`src/rtl/north_buffer_reader.sv`:
```
// north_buffer_reader
// Read-side sequencer for the weight-stationary North buffer. Sweeps read
// addresses 0..COL_X-1 once per pass for num_passes passes. It captures the
// 1-cycle-latency read data into a shift-register skid FIFO and presents it as
// a valid/ready stream. Each beat carries pass-end and job-end tags.
//
// Ports:
//   clk, rst_n        clock, synchronous active-low reset
//   start, num_passes job request (sampled only in IDLE)
//   busy, done        job in progress / one-cycle completion pulse
//   rd_en, rd_addr    buffer read port (registered)
//   rd_dout           buffer read data, valid one cycle after rd_en
//   out_valid, out_ready, out_data, out_last, out_job_last  output stream
module north_buffer_reader #(
  parameter int unsigned DATA_WIDTH = 128,
  parameter int unsigned COL_X      = 16,
  parameter int unsigned ADDR_WIDTH = $clog2(COL_X),
  parameter int unsigned PASS_WIDTH = 8,
  parameter int unsigned SKID_DEPTH = 3
) (
  input  logic                  clk,
  input  logic                  rst_n,
  input  logic                  start,
  input  logic [PASS_WIDTH-1:0] num_passes,
  output logic                  busy,
  output logic                  done,
  output logic                  rd_en,
  output logic [ADDR_WIDTH-1:0] rd_addr,
  input  logic [DATA_WIDTH-1:0] rd_dout,
  output logic                  out_valid,
  input  logic                  out_ready,
  output logic [DATA_WIDTH-1:0] out_data,
  output logic                  out_last,
  output logic                  out_job_last
);

  localparam int unsigned CNT_W = $clog2(SKID_DEPTH + 1);
  // Holds FIFO occupancy plus up to two reads in flight.
  localparam int unsigned SUM_W = $clog2(SKID_DEPTH + 3);
  localparam logic [ADDR_WIDTH-1:0] LAST_ADDR = ADDR_WIDTH'(COL_X - 1);

  typedef struct packed {
    logic [DATA_WIDTH-1:0] data;
    logic                  last;
    logic                  job_last;
  } entry_t;

  typedef enum logic [1:0] {
    IDLE  = 2'd0,
    ISSUE = 2'd1,
    DRAIN = 2'd2,
    DONE  = 2'd3
  } state_t;

  state_t                state_q, state_d;
  logic [PASS_WIDTH-1:0] passes_q, passes_d;
  logic [PASS_WIDTH-1:0] pass_q, pass_d;
  logic [ADDR_WIDTH-1:0] addr_q, addr_d;
  logic                  busy_d, done_d, rd_en_d;
  logic [ADDR_WIDTH-1:0] rd_addr_d;

  // Tags travel alongside the read through the 1-cycle buffer latency.
  logic                  iss_last_q, iss_last_d;
  logic                  iss_job_last_q, iss_job_last_d;
  logic                  dv_q, dv_last_q, dv_job_last_q;

  entry_t                mem_q [SKID_DEPTH];
  entry_t                mem_d [SKID_DEPTH];
  logic [CNT_W-1:0]      cnt_q, cnt_d, cnt_after_pop;
  logic                  out_valid_d;

  logic                  pop, push;
  entry_t                push_entry;
  logic [SUM_W-1:0]      credit_sum;
  logic                  credit_ok;

  logic                  issue;
  logic [ADDR_WIDTH-1:0] iss_addr;
  logic [PASS_WIDTH-1:0] iss_pass;
  logic [PASS_WIDTH-1:0] iss_total;

  // Head of the shift-register FIFO is a flop, so the stream outputs are too.
  assign out_data     = mem_q[0].data;
  assign out_last     = mem_q[0].last;
  assign out_job_last = mem_q[0].job_last;

  assign pop  = out_valid & out_ready;
  assign push = dv_q;

  // Credit: occupancy + reads in flight - pop must leave room for one more.
  assign credit_sum = SUM_W'(cnt_q) + SUM_W'(rd_en) + SUM_W'(dv_q) - SUM_W'(pop);
  assign credit_ok  = credit_sum < SUM_W'(SKID_DEPTH);

  // Skid FIFO next state: shift on pop, then append behind the survivors.
  always_comb begin
    push_entry.data     = rd_dout;
    push_entry.last     = dv_last_q;
    push_entry.job_last = dv_job_last_q;
    cnt_after_pop       = cnt_q - CNT_W'(pop);
    for (int unsigned i = 0; i < SKID_DEPTH; i++) begin
      mem_d[i] = mem_q[i];
    end
    if (pop) begin
      for (int unsigned i = 0; i + 1 < SKID_DEPTH; i++) begin
        mem_d[i] = mem_q[i + 1];
      end
      mem_d[SKID_DEPTH-1] = '0;
    end
    if (push) begin
      for (int unsigned i = 0; i < SKID_DEPTH; i++) begin
        if (CNT_W'(i) == cnt_after_pop) begin
          mem_d[i] = push_entry;
        end
      end
    end
    cnt_d       = cnt_after_pop + CNT_W'(push);
    out_valid_d = (cnt_d != '0);
  end

  // Job FSM and read issue.
  always_comb begin
    state_d        = state_q;
    passes_d       = passes_q;
    pass_d         = pass_q;
    addr_d         = addr_q;
    busy_d         = busy;
    done_d         = 1'b0;
    rd_en_d        = 1'b0;
    rd_addr_d      = rd_addr;
    iss_last_d     = 1'b0;
    iss_job_last_d = 1'b0;
    issue          = 1'b0;
    iss_addr       = addr_q;
    iss_pass       = pass_q;
    iss_total      = passes_q;

    case (state_q)
      IDLE: begin
        busy_d = 1'b0;
        if (start) begin
          if (num_passes != '0) begin
            // FIFO is empty in IDLE, so the first read never lacks credit.
            passes_d  = num_passes;
            iss_addr  = '0;
            iss_pass  = '0;
            iss_total = num_passes;
            issue     = 1'b1;
          end else begin
            state_d = DONE;
          end
        end
      end
      ISSUE: begin
        issue = credit_ok;
      end
      DRAIN: begin
        // The job-last beat is the final one, so accepting it empties the pipe.
        if (pop && out_job_last) begin
          state_d = DONE;
          done_d  = 1'b1;
          busy_d  = 1'b0;
        end
      end
      DONE: begin
        busy_d = 1'b0;
        // Entered with done already high after a drain; a zero-pass job
        // arrives with done low and spends one more cycle raising it.
        if (done) begin
          state_d = IDLE;
        end else begin
          done_d = 1'b1;
        end
      end
      default: begin
        state_d = IDLE;
      end
    endcase

    if (issue) begin
      rd_en_d        = 1'b1;
      rd_addr_d      = iss_addr;
      busy_d         = 1'b1;
      iss_last_d     = (iss_addr == LAST_ADDR);
      iss_job_last_d = iss_last_d && (iss_pass == iss_total - PASS_WIDTH'(1));
      if (iss_last_d) begin
        addr_d = '0;
        pass_d = iss_pass + PASS_WIDTH'(1);
      end else begin
        addr_d = iss_addr + ADDR_WIDTH'(1);
        pass_d = iss_pass;
      end
      state_d = iss_job_last_d ? DRAIN : ISSUE;
    end
  end

  // State, counters, read pipeline and FIFO storage.
  always_ff @(posedge clk) begin
    if (!rst_n) begin
      state_q        <= IDLE;
      passes_q       <= '0;
      pass_q         <= '0;
      addr_q         <= '0;
      busy           <= 1'b0;
      done           <= 1'b0;
      rd_en          <= 1'b0;
      rd_addr        <= '0;
      iss_last_q     <= 1'b0;
      iss_job_last_q <= 1'b0;
      dv_q           <= 1'b0;
      dv_last_q      <= 1'b0;
      dv_job_last_q  <= 1'b0;
      cnt_q          <= '0;
      out_valid      <= 1'b0;
      for (int unsigned i = 0; i < SKID_DEPTH; i++) begin
        mem_q[i] <= '0;
      end
    end else begin
      state_q        <= state_d;
      passes_q       <= passes_d;
      pass_q         <= pass_d;
      addr_q         <= addr_d;
      busy           <= busy_d;
      done           <= done_d;
      rd_en          <= rd_en_d;
      rd_addr        <= rd_addr_d;
      iss_last_q     <= iss_last_d;
      iss_job_last_q <= iss_job_last_d;
      dv_q           <= rd_en;
      dv_last_q      <= iss_last_q;
      dv_job_last_q  <= iss_job_last_q;
      cnt_q          <= cnt_d;
      out_valid      <= out_valid_d;
      for (int unsigned i = 0; i < SKID_DEPTH; i++) begin
        mem_q[i] <= mem_d[i];
      end
    end
  end

endmodule

```
`config.mk`:
```
export PLATFORM = ihp-sg13g2
export DESIGN_NAME = north_buffer_reader
export DESIGN_NICKNAME = d
export VERILOG_FILES = /design/src/rtl/north_buffer_reader.sv
export SDC_FILE = /design/constraint.sdc
export NUM_CORES = 1
export LEC_CHECK = 0
export ABC_AREA = 1
export CAP_MARGIN = 30
export CORE_MARGIN = 20
export CORE_UTILIZATION = 46
export DETAILED_ROUTE_END_ITERATION = 12
export DONT_BUFFER_PORTS = 1
export PLACE_DENSITY = 0.69
export SLEW_MARGIN = 20
export SYNTH_ARGS = -nofsm -noshare
export SYNTH_HDL_FRONTEND = slang
export SYNTH_SLANG_ARGS = --single-unit
```
`constraint.sdc`:
```
create_clock -name clk -period 2.4 [get_ports clk]
set_input_delay 0.36 -clock clk [delete_from_list [all_inputs] [get_ports clk]]
set_output_delay 0.36 -clock clk [all_outputs]
set_load 0.005 [all_outputs]
```
== After elaboration in Yosys (flattened, before gate mapping) ==
Memories as Yosys holds them, arrays and structs flattened.
Cells that the tools add are included.
Operators by class
  add/sub/neg operators: 8
  order comparisons: 1
  equality and inequality tests: 11
  mux-type cells: 38
  bitwise logic cells: 4
  reduce and logical (&&, ||, !) cells: 12
Operators by type and width (count)
  130-bit two-way mux: 6
  390-bit two-way mux: 2
  8-bit two-way mux: 7
  4-bit two-way mux: 4
  2-bit two-way mux: 6
  3-bit != test (second input constant): 4
  1-bit two-way mux: 9
  8-bit by 1-bit adder with 8-bit output (second input constant): 1
  8-bit == test: 1
  8-bit nonzero test: 1
  8-bit by 1-bit subtractor with 8-bit output (second input constant): 1
  1-bit case mux with 2 select lines: 3
  2-bit case mux with 3 select lines: 1
  5-bit AND reduction: 1
  4-bit by 1-bit adder with 4-bit output (second input constant): 1
  2-bit == test (second input constant): 2
  4-bit == test (second input constant): 1
  2-bit zero test: 2
  2-bit AND reduction: 2
  4-bit nonzero test: 1
  2-bit by 1-bit adder with 3-bit output: 1
  3-bit by 1-bit adder with 3-bit output: 1
  3-bit by 2-bit < comparator with 1-bit output (second input constant): 1
  1-bit bitwise OR: 3
  other kinds (11): 12
Word-level totals
  bits in registers: 37
  memory bits (writable): 390
  bits of input ports: 140
  output and inout port bits: 138
  logic and storage cells: 90
  memories: 1
Memories
  mem_q: words 3, width 130, rd ports 3, clocked after Yosys merged registers in 0, wr ports 3, RTL line 67  | entry_t mem_q [SKID_DEPTH];

== Longest topological paths before layout ==
Gate-level depths: netlist of run 1.
  word-level depth: 9
  mapped depth: 20
  mapped depth without buffers: 19

== Worst setup path before layout of run 1 ==
OpenSTA, ideal clock, no wires.
  kind: in2reg
  start point: in start
  end point: reg pass_q[7]
  library setup time: 0.125 ns
  arrival: 1.660 ns
  data required time: 2.275 ns
  slack: 0.615 ns
  stages: 19
  path buffers: 2
  cells stage by stage: inv_1 -> nor3_2 -> buf_8 -> nor2b_2 -> buf_8 -> nor2_2 -> inv_2 -> nor2_2 -> nand2_2 -> nor2_2 -> nand2_2 -> inv_4 -> nand2_2 -> nor2_2 -> nand3_1 -> inv_4 -> nand3_1 -> nor3_1 -> nor3_2
On the way
  cells in the longest elaborated chain, start to end: 4
  elaborated cells on any way between the ends: 9
  classes of those cells: 1 x add/sub; 1 x eq/ne; 7 x mux
Ends and longest elaborated chain
  from (decl): RTL line 23  | input logic start,
  8-bit two-way mux or 4-bit two-way mux (tied branches): RTL line 140  | if (start) begin
  8-bit two-way mux or 4-bit two-way mux (tied branches): RTL line 137  | case (state_q)
  8-bit by 1-bit adder with 8-bit output or 4-bit == test (tied branches): RTL line 187, 183
  8-bit two-way mux: RTL line 185  | if (iss_last_d) begin
  to (signal assigned): RTL line 220  | pass_q <= pass_d;
  to (decl): RTL line 57  | logic [PASS_WIDTH-1:0] pass_q, pass_d;
Parallel ways exist; a longest one is shown, timed or not.
A chain may end at the register's enable or synchronous reset.

== Final worst setup path of run 1 ==
  start point: reg out_valid
  end point: reg addr_q[3]
On the way
  cells in the longest elaborated chain, start to end: 4
Ends and longest elaborated chain
  from (decl): RTL line 30  | output logic out_valid,
  from (signal assigned): RTL line 232  | out_valid <= out_valid_d;
  1-bit AND: RTL line 87  | assign pop = out_valid & out_ready;
  3-bit by 1-bit subtractor with 3-bit output: RTL line 91  | assign credit_sum = SUM_W'(cnt_q) + SUM_W'(rd_en) + SUM_W'(dv_q) - SUM_W'(pop);
  3-bit by 2-bit < comparator with 1-bit output: RTL line 92  | assign credit_ok = credit_sum < SUM_W'(SKID_DEPTH);
  1-bit case mux with 2 select lines: RTL line 137
  to (signal assigned): RTL line 221  | addr_q <= addr_d;
  to (decl): RTL line 58  | logic [ADDR_WIDTH-1:0] addr_q, addr_d;
No other way between the ends.

==> results_dict.tcl, run 1 <==
set metrics [dict create \
    grt_pass1_vias 18100 \
    critPathRequiredTime_ns 2.54 \
    crit_start "out_valid" \
    synthTopCellsByCount "dfrbpq_1, a21oi_1, o21ai_1" \
    ys_warn_count 2 \
    hp-start "rd_dout[54]" \
    r2r_cells 11 \
    p_leak_nw 2700 \
    ir_drop_mv 11.4 \
    taps 0 \
    area_delta_synth_final_pct 14.4 \
    min_path_type "input pin to flop" \
    synth.avg_cell_area_sq_um 14.7 \
    synth_area_leader_cell "dfrbpq_1" \
    holdBufCountCts 0 \
    slew-limit-headroom_pct 82.0 \
    cp-start-kind "flop" \
    fin_crit_ns 1.98 \
    setup_viol 0 \
    cts.clk_slew.worst_paths_ns 0.03 \
    ys_ff_latch 427 \
    cts_setup_buffers 0 \
    io_pins 278 \
    r2r_slack_ns 0.42 \
    drtIter0Drc 1002 \
    die_area_sq_um 112000 \
    grt_overflow 0 \
    cts_tree "built" \
    yosysTopAreaCellShare_pct 52.6 \
    grtUsageTotal_pct 9.45 \
    synth_flop_cell "dfrbpq_1" \
    worst_slew_pin_slew_ns 0.450 \
    min_period_over_period_pct 82.6 \
    crit_type "flop to flop" \
    clockRootBuffer "buf_16" \
    drc 0 \
    clock_skew_ns 0.00533 \
    worstPathMaxFanout 8 \
    synth_area_sq_um 39800 \
    ys_seq_area_share_pct 52.6 \
    htree_num_levels 3 \
    antenna_found_initial 0 \
    die_w_microns 334 \
    num-fill-cells 4838 \
    place_congestion 0.516 \
    antenna_left 0 \
    syn_inst 2712 \
    tns_ns 0 \
    row_count 77 \
    final_nets 3289 \
    drive_gt1_share_pct 4.16 \
    via_per_inst 5.79 \
    cts.sink_count 427 \
    clock.fmax_mhz 504 \
    synthDistinctLibCells 31 \
    cp-end-kind "flop" \
    r2r_end "addr_q[3]" \
    start_util_pct 46.5 \
    numCtsBuffers 63 \
    core_area_sq_um 85500 \
    cts_resized 0 \
    rr_startpoint "out_valid" \
    diodes 0 \
    grt_first_pass_wirelength_microns 126000 \
    crit_arrival_ns 2.12 \
    synth_area_leaders "dfrbpq_1, a21oi_1, o21ai_1, buf_1, nor2_1" \
    wl_microns 82400 \
    cp-endpoint "addr_q[3]" \
    synth.most_common_cell "dfrbpq_1" \
    io_buffers 0 \
    grt_setup_unrepaired "no" \
    cts_max_path_buffers 3 \
    wl_per_cell_microns 26.2 \
    drv_fanout 0 \
    dp_hpwl_microns 63500 \
    fin_worst_hold_slack_ns 0.181 \
    status "complete, no violations" \
    max_cap_violations 0 \
    clk_latency_ns 0.29 \
    powerDensity_nw_per_um2 438 \
    die_y_microns 334 \
    vias 18200 \
    drv_slew 0 \
    first_pass_iters 5 \
    grt_max_degree 271 \
    hold_viol_final 0 \
]
==> per-layer routing <==
metal,GRT usage [%],vias to the layer above,wire (microns)
Metal3,14.5,405,35100
Metal4,0.304,2,2920
Metal1,-,9587,-
Metal2,24.1,8232,44400
Metal5,0,-,4
==> worst min path at each step <==
stage / endpoint / cells after the start
final: mem_q[0][56] / 2
after global routing: mem_q[0][46] / 2
after CTS: mem_q[0][38] / 2
after detailed placement: dv_job_last_q / 2
after global placement: dv_job_last_q / 2
after floorplan: dv_job_last_q / 2
==> power by group <==
part	switching [mW]	internal [mW]	total (mW)
clock network	2.12	3.99	6.12
logic	1.69	0.867	2.56
registers	0.400	10.8	11.2
total	4.21	15.7	19.9
==> cell type report <==
| type | instances | area, sq um | area share, % |
|---|---|---|---|
| tie | 427 | 3100 | 6.81 |
| sequential | 427 | 20900 | 46.0 |
| timing repair buffer | 295 | 2290 | 5.03 |
| clock buffer | 66 | 2990 | 6.58 |
| inverter | 303 | 1670 | 3.67 |
| multi-input combinational | 1632 | 14500 | 31.9 |
==> state kept, by name, indices dropped and copies added (netlist names) <==
name            flops
dv_job_last_q       1
busy                1
dv_q                1
rd_addr             4
passes_q            8
state_q             2
cnt_q               2
dv_last_q           1
iss_last_q          1
out_valid           1
mem_q             390
done                1
pass_q              8
addr_q              4
rd_en               1
iss_job_last_q      1
==> metrics by stage <==
step	cell area (sq um)	total power, mW	worst slack [ns]	utilization (%)	std cells
2_1_floorplan	42900	13.3	0.615	-	3138
3_3_place_gp	42500	13.8	0.327	49.7	3084
3_5_place_dp	42500	13.9	0.253	49.7	3084
5_1_grt	45500	20.7	0.227	53.2	3150
4_1_cts	45500	20.0	0.378	53.2	3150
6_report	45500	19.9	0.417	53.2	3150
==> critical path, stage by stage, from the launching register on <==
cell and delay, ns:
dfrbpq_1 0.20, nand2_1 0.13, xor2_1 0.16, xnor2_1 0.20
nand2b_1 0.12, a22oi_1 0.07, o21ai_1 0.06, nand3_1 0.28
nand2_2 0.17, buf_1 0.20, nand2_1 0.09, a221oi_1 0.15
==> logic make-up after synthesis <==
group,share of synthesized area [%]
and+or+nand+nor,13.3
other,0.0182
DFF,52.6
xor gates and xnor gates,0.292
AOI/OAI and AO/OA,22.9
buffers and inverters,10.9
==> cells in the final DEF, fill, tap and decap left out, types with 4 or more instances in the layout <==
| cell type | count |
|---|---|
| buf_8 | 4 |
| inv_1 | 299 |
| nand2_1 | 194 |
| nand2_2 | 6 |
| buf_16 | 66 |
| dfrbpq_1 | 427 |
| nor2b_1 | 4 |
| nor2_2 | 9 |
| o21ai_1 | 403 |
| nor3_1 | 138 |
| nor2_1 | 294 |
| a22oi_1 | 6 |
| a21oi_1 | 408 |
| buf_1 | 255 |
| xnor2_1 | 6 |
| a21o_1 | 131 |
| buf_2 | 33 |
| nand2b_1 | 4 |
| tiehi | 427 |
| nand3_1 | 14 |
Power figures use the tool's default switching activity.
==> run 2, diff against run 1 <==
--- a/config.mk
+++ b/config.mk
@@ -5,7 +5,7 @@
 export SDC_FILE = /design/constraint.sdc
 export NUM_CORES = 1
 export LEC_CHECK = 0
-export ABC_AREA = 1
+export ABC_AREA = 0
 export CAP_MARGIN = 30
 export CORE_MARGIN = 20
 export CORE_UTILIZATION = 46
==> constraint.sdc (replaced) <==
create_clock -name clk -period 1.9 [get_ports clk]
set_input_delay 0.285 -clock clk [delete_from_list [all_inputs] [get_ports clk]]
set_output_delay 0.285 -clock clk [all_outputs]
set_load 0.005 [all_outputs]
==> results_dict.tcl, run 2 <==
set metrics [dict create \
    status "complete, no violations" \
    synth-xor-area-share_pct 0.738 \
    synth.most_common_cell "nand2_1" \
    r2r_end "mem_q[0][150]" \
    drc 0 \
    synth.avg_cell_area_sq_um 14.7 \
    wl_per_cell_microns 25.0 \
    synth_flop_cell "dfrbpq_1" \
    setup_ws_ns 0.154 \
    wl_metal3_microns 33400 \
    ir_drop_mv 27.8 \
    rr_startpoint "out_valid" \
    largest_reg_flops 390 \
    io_buffers 0 \
    hold-path-endpoint "dv_last_q" \
    fin_crit_ns 1.75 \
    ys_warn_count 2 \
    dp_hpwl_microns 62300 \
    start_util_pct 46.9 \
    multi_input_area_sq_um 15500 \
    hp-start "rst_n" \
    max_cap_violations 0 \
    grtUsageTotal_pct 9.11 \
    clock_skew_ns 0.00675 \
    slew-limit-headroom_pct 86.1 \
    area_delta_synth_final_pct 15.0 \
    wl_metal4_microns 2430 \
    synth_comb_area_leader "simple AND/OR/NAND/NOR gates" \
    cts_resized 0 \
    diodes 0 \
    synth_mux_area_share_pct 0.231 \
    worst_slew_pin_slew_ns 0.347 \
    synth_area_leader_cell "dfrbpq_1" \
    synthTopCellsByCount "nand2_1, dfrbpq_1, nand3_1" \
    cp-end-kind "flop" \
    clockRootBuffer "buf_16" \
    wl_microns 78500 \
    seqPwrFrac_pct 56.1 \
    cts.clk_slew.worst_paths_ns 0.03 \
    drv_fanout 0 \
    largest-register "mem_q" \
    min_period_over_period_pct 91.9 \
    grt_overflow 0 \
    die_area_sq_um 111000 \
    final_nets 3284 \
    dp_slack_ns 0.121 \
    core_area_sq_um 84000 \
    antenna_left 0 \
    synthDistinctLibCells 32 \
    cts_tree "built" \
    cts.sink_count 427 \
    row_count 76 \
    cts_setup_buffers 0 \
    first_pass_iters 5 \
    io_pins 278 \
    die_w_microns 333 \
    min_path_type "input pin to flop" \
    clock.fmax_mhz 573 \
    clockPowerShare_pct 31.0 \
    drtIter0Drc 1103 \
    crit_type "flop to flop" \
    critPathRequiredTime_ns 2.07 \
    synth_area_sq_um 39400 \
    vias 18200 \
    swShare_pct 21.0 \
    ys_seq_area_share_pct 53.2 \
    grt_pass1_vias 18100 \
    synth-compound-area-share_pct 9.95 \
    cp-start-kind "flop" \
    hold_viol_final 0 \
    synth-simple-area-share_pct 28.6 \
    worstPathMaxFanout 8 \
    crit_arrival_ns 1.91 \
    p_switching_mw 5.23 \
    place_congestion 0.513 \
    tns_ns 0 \
    grt_max_degree 16 \
    final_cell_mix "nand2_1, dfrbpq_1, tiehi" \
    antenna_found_initial 0 \
    top_regs "mem_q: 390 flops, pass_q: 8 flops, passes_q: 8 flops" \
    powerDensity_nw_per_um2 549 \
    seq_area_sq_um 20900 \
    drv_slew 0 \
    die_y_microns 333 \
    grt_first_pass_wirelength_microns 123000 \
    p_leak_nw 2640 \
    wirelength_metal2_microns 42700 \
    drive_gt1_share_pct 3.56 \
    setup_viol 0 \
    syn_inst 2676 \
    r2r_slack_ns 0.15 \
    htree_num_levels 3 \
    numCtsBuffers 63 \
    taps 0 \
    yosysTopAreaCellShare_pct 53.2 \
    num-fill-cells 4710 \
    clk_latency_ns 0.29 \
    r2r_cells 10 \
    internal-power_mw 19.6 \
    layout_commonest_cell "nand2_1" \
    ys_ff_latch 427 \
    comb_power_share_pct 12.8 \
    dr.max_layer_used "Metal4" \
    grt_setup_unrepaired "no" \
    holdBufCountCts 0 \
    via_per_inst 5.80 \
    holdPathStages 1 \
    synth_area_leaders "dfrbpq_1, nand2_1, nand3_1, o21ai_1, buf_1" \
    cts_max_path_buffers 3 \
]
run 2: changes by cell type in the layout (fill, tap and decap cells not counted), sizes merged, moves of 18 or more:
cell and delta:
a21o -129, a21oi -268, and2 +18, buf +46
inv -293, nand2 +477, nand3 +390, nor3 -136
o21ai -129
run 2: logic make-up after synthesis:
family	Yosys count
buffers and inverters	374
other	1
flip-flops	427
AO/OA/AOI/OAI	427
multiplexers	5
XOR/XNOR	20
AND/OR/NAND/NOR	1422
run 2: critical path: stages, from the launching register on:
cell	delay, ns
dfrbpq_1	0.24
and2_1	0.17
buf_2	0.17
buf_1	0.22
buf_1	0.20
buf_1	0.17
buf_1	0.19
nand2_1	0.08
nand3_1	0.06
o21ai_1	0.07
nor2_1	0.06
run 2: cell type report:
| cell class | instances | share of cell area (%) |
|---|---|---|
| Sequential cell | 427 | 46.2 |
| Multi-Input combinational cell | 1874 | 34.3 |
| Tie cell | 427 | 6.85 |
| Clock buffer | 66 | 6.62 |
| Timing Repair Buffer | 341 | 5.87 |
| Inverter | 10 | 0.120 |
run 2: power by group through the flow:
| stage | sequential (mW) | clock (mW) | combinational, mW |
|---|---|---|---|
| after floorplan | 13.7 | 0 | 2.70 |
| after global placement | 14.1 | 0 | 3.02 |
| after detailed placement | 14.1 | 0 | 3.11 |
| after CTS | 14.0 | 7.77 | 3.14 |
| after global routing | 14.0 | 8.06 | 3.59 |
| final | 13.9 | 7.71 | 3.18 |
run 2: worst max-delay path by stage:
stage                     to     startpoint  slack (ns)  cells after the start
6_report       mem_q[0][150]      out_valid        0.15                     10
2_1_floorplan     state_q[1]  num_passes[2]        0.34                      9
5_1_grt         mem_q[0][22]      out_valid       0.005                     10
4_1_cts        mem_q[0][150]      out_valid        0.18                     10
3_5_place_dp      state_q[1]  num_passes[7]        0.12                      9
3_3_place_gp      state_q[1]  num_passes[7]        0.19                      9
run 2: metrics by stage:
stage | instance area [sq um] | utilization, % | power (mW) | std cells | hold WS (ns)
after global routing | 45300 | 53.9 | 25.7 | 3145 | 0.0397
after detailed placement | 42300 | 50.3 | 17.2 | 3079 | 0.262
after floorplan | 42400 | - | 16.4 | 3102 | 0.249
after CTS | 45300 | 53.9 | 24.9 | 3145 | 0.0316
after global placement | 42300 | 50.3 | 17.1 | 3079 | 0.263
final | 45300 | 53.9 | 24.8 | 3145 | 0.0858
run 2: per-layer routing:
layer | vias up | GRT usage [%]
Metal1 | 9569 | -
Metal2 | 8242 | 23.4
Metal3 | 437 | 13.9
Metal4 | 0 | 0.160
Metal5 | - | 0
==> run 3, diff against run 2 <==
--- a/config.mk
+++ b/config.mk
@@ -6,7 +6,7 @@
 export NUM_CORES = 1
 export LEC_CHECK = 0
 export ABC_AREA = 0
-export CAP_MARGIN = 30
+export CAP_MARGIN = 0
 export CORE_MARGIN = 20
 export CORE_UTILIZATION = 46
 export DETAILED_ROUTE_END_ITERATION = 12
==> constraint.sdc (replaced) <==
create_clock -name clk -period 1.9 [get_ports clk]
set_input_delay 0.38 -clock clk [delete_from_list [all_inputs] [get_ports clk]]
set_output_delay 0.38 -clock clk [all_outputs]
set_load 0.005 [all_outputs]
==> results_dict.tcl, run 3 (synthesized netlist as in run 2, its figures left out) <==
set metrics [dict create \
    cp-end-kind "flop" \
    wl_metal3_microns 33800 \
    grt_setup_unrepaired "no" \
    worst_slew_pin_slew_ns 0.266 \
    clockRootBuffer "buf_16" \
    final_cells 3169 \
    r2r_end "state_q[1]" \
    final_core_util_pct 54.2 \
    htree_num_levels 3 \
    top_regs "mem_q: 390 flops, pass_q: 8 flops, passes_q: 8 flops" \
    total_power_mw 24.8 \
    drv_fanout 0 \
    via_per_inst 5.71 \
    grt_overflow 0 \
    grt_first_pass_wirelength_microns 123000 \
    clk_latency_ns 0.29 \
    cts_tree "built" \
    fin_worst_hold_slack_ns 0.180 \
    worstPathMaxFanout 8 \
    place_area_sq_um 42500 \
    cts.sink_count 427 \
    r2r_slack_ns 0.20 \
    p_leak_nw 2630 \
    place_inst 3103 \
    status "complete, no violations" \
    grt_pass1_vias 18200 \
    max_cap_violations 0 \
    numCtsBuffers 63 \
    die_y_microns 333 \
    multi_input_area_sq_um 15500 \
    setup_viol 0 \
    fin_crit_ns 1.70 \
    start_util_pct 46.9 \
    wl_microns 78500 \
    grt_max_degree 16 \
    r2r_cells 8 \
    die_area_sq_um 111000 \
    core_area_sq_um 84000 \
    area_delta_synth_final_pct 15.6 \
    stdcell_area_sq_um 45500 \
    ir_drop_mv 14.0 \
    wl_metal4_microns 2000 \
    powerDensity_nw_per_um2 546 \
    diodes 0 \
    holdBufCountCts 0 \
    seq_area_sq_um 20900 \
    final_nets 3308 \
    num-fill-cells 4687 \
    hold_viol_final 0 \
    clock_skew_ns 0.00646 \
    crit_arrival_ns 1.83 \
    holdPathStages 1 \
    cp-start-kind "flop" \
    largest_reg_flops 390 \
    drc 0 \
    vias 18100 \
    io_pins 278 \
    drv_slew 0 \
    row_count 76 \
    final_cell_mix "nand2_1, dfrbpq_1, tiehi" \
    wirelength_metal2_microns 42600 \
    place_congestion 0.516 \
    wl_per_cell_microns 24.8 \
    dp_hpwl_microns 62000 \
    layout_commonest_cell "nand2_1" \
    antenna_found_initial 0 \
    largest-register "mem_q" \
    critPathRequiredTime_ns 2.03 \
    antenna_left 0 \
    dr.max_layer_used "Metal4" \
    rr_startpoint "state_q[1]" \
    min_period_over_period_pct 89.7 \
    cts.clk_slew.worst_paths_ns 0.02 \
    drtIter0Drc 864 \
    clock.fmax_mhz 587 \
    grtUsageTotal_pct 9.10 \
    min_path_type "input pin to flop" \
    slew-limit-headroom_pct 89.4 \
    hp-start "rst_n" \
    hold-path-endpoint "passes_q[6]" \
    cts_max_path_buffers 3 \
    die_w_microns 333 \
    drive_gt1_share_pct 3.98 \
    crit_type "flop to flop" \
    io_buffers 0 \
    first_pass_iters 5 \
    taps 0 \
]
[run 3: what timing repair did]
action / 4_1_cts / 5_1_grt
endpoints found under the setup margin: 0 / 8
setup buffers: 0 / 0
gates resized for setup: 0 / 1
[run 3: how the worst max path moves through the flow]
stage,start,end,cells past startpoint
after floorplan,num_passes[2],state_q[1],9
final,state_q[1],state_q[1],8
after global placement,num_passes[7],state_q[1],9
after CTS,out_valid,mem_q[0][103],12
after global routing,out_valid,mem_q[0][80],12
after detailed placement,out_ready,mem_q[0][76],12
[run 3: critical path, stage by stage, from the launching register on]
cell and delay [ns]:
dfrbpq_1 0.17, or2_1 0.18, nor2_2 0.15, nand2_2 0.16, a22oi_1 0.17, xnor2_1 0.13, mux2_1 0.19, or4_1 0.22
a221oi_1 0.16
[run 3: final cells by class]
| cell class | count | area share [%] |
|---|---|---|
| clock buffer | 66 | 6.58 |
| inverter | 10 | 0.120 |
| multi-input combinational | 1874 | 34.1 |
| tie | 427 | 6.81 |
| sequential | 427 | 46.0 |
| timing repair buffer | 365 | 6.36 |
[run 3: metrics by stage]
stage               worst slack [ns]  TNS [ns]
finish                         0.196         0
global route                 0.00220         0
CTS                           0.0869         0
detailed placement          -0.00574  -0.00574
global placement               0.135         0
floorplan                      0.241         0
[run 3: per-layer routing]
| metal | GRT usage, % | vias to the layer above |
|---|---|---|
| Metal5 | 0 | - |
| Metal4 | 0.103 | 0 |
| Metal3 | 14.3 | 370 |
| Metal2 | 22.9 | 8124 |
| Metal1 | - | 9614 |
[run 3: power by group]
group,switching [mW],internal (mW)
clock,2.64,5.04
combinational,2.08,1.11
sequential,0.471,13.5
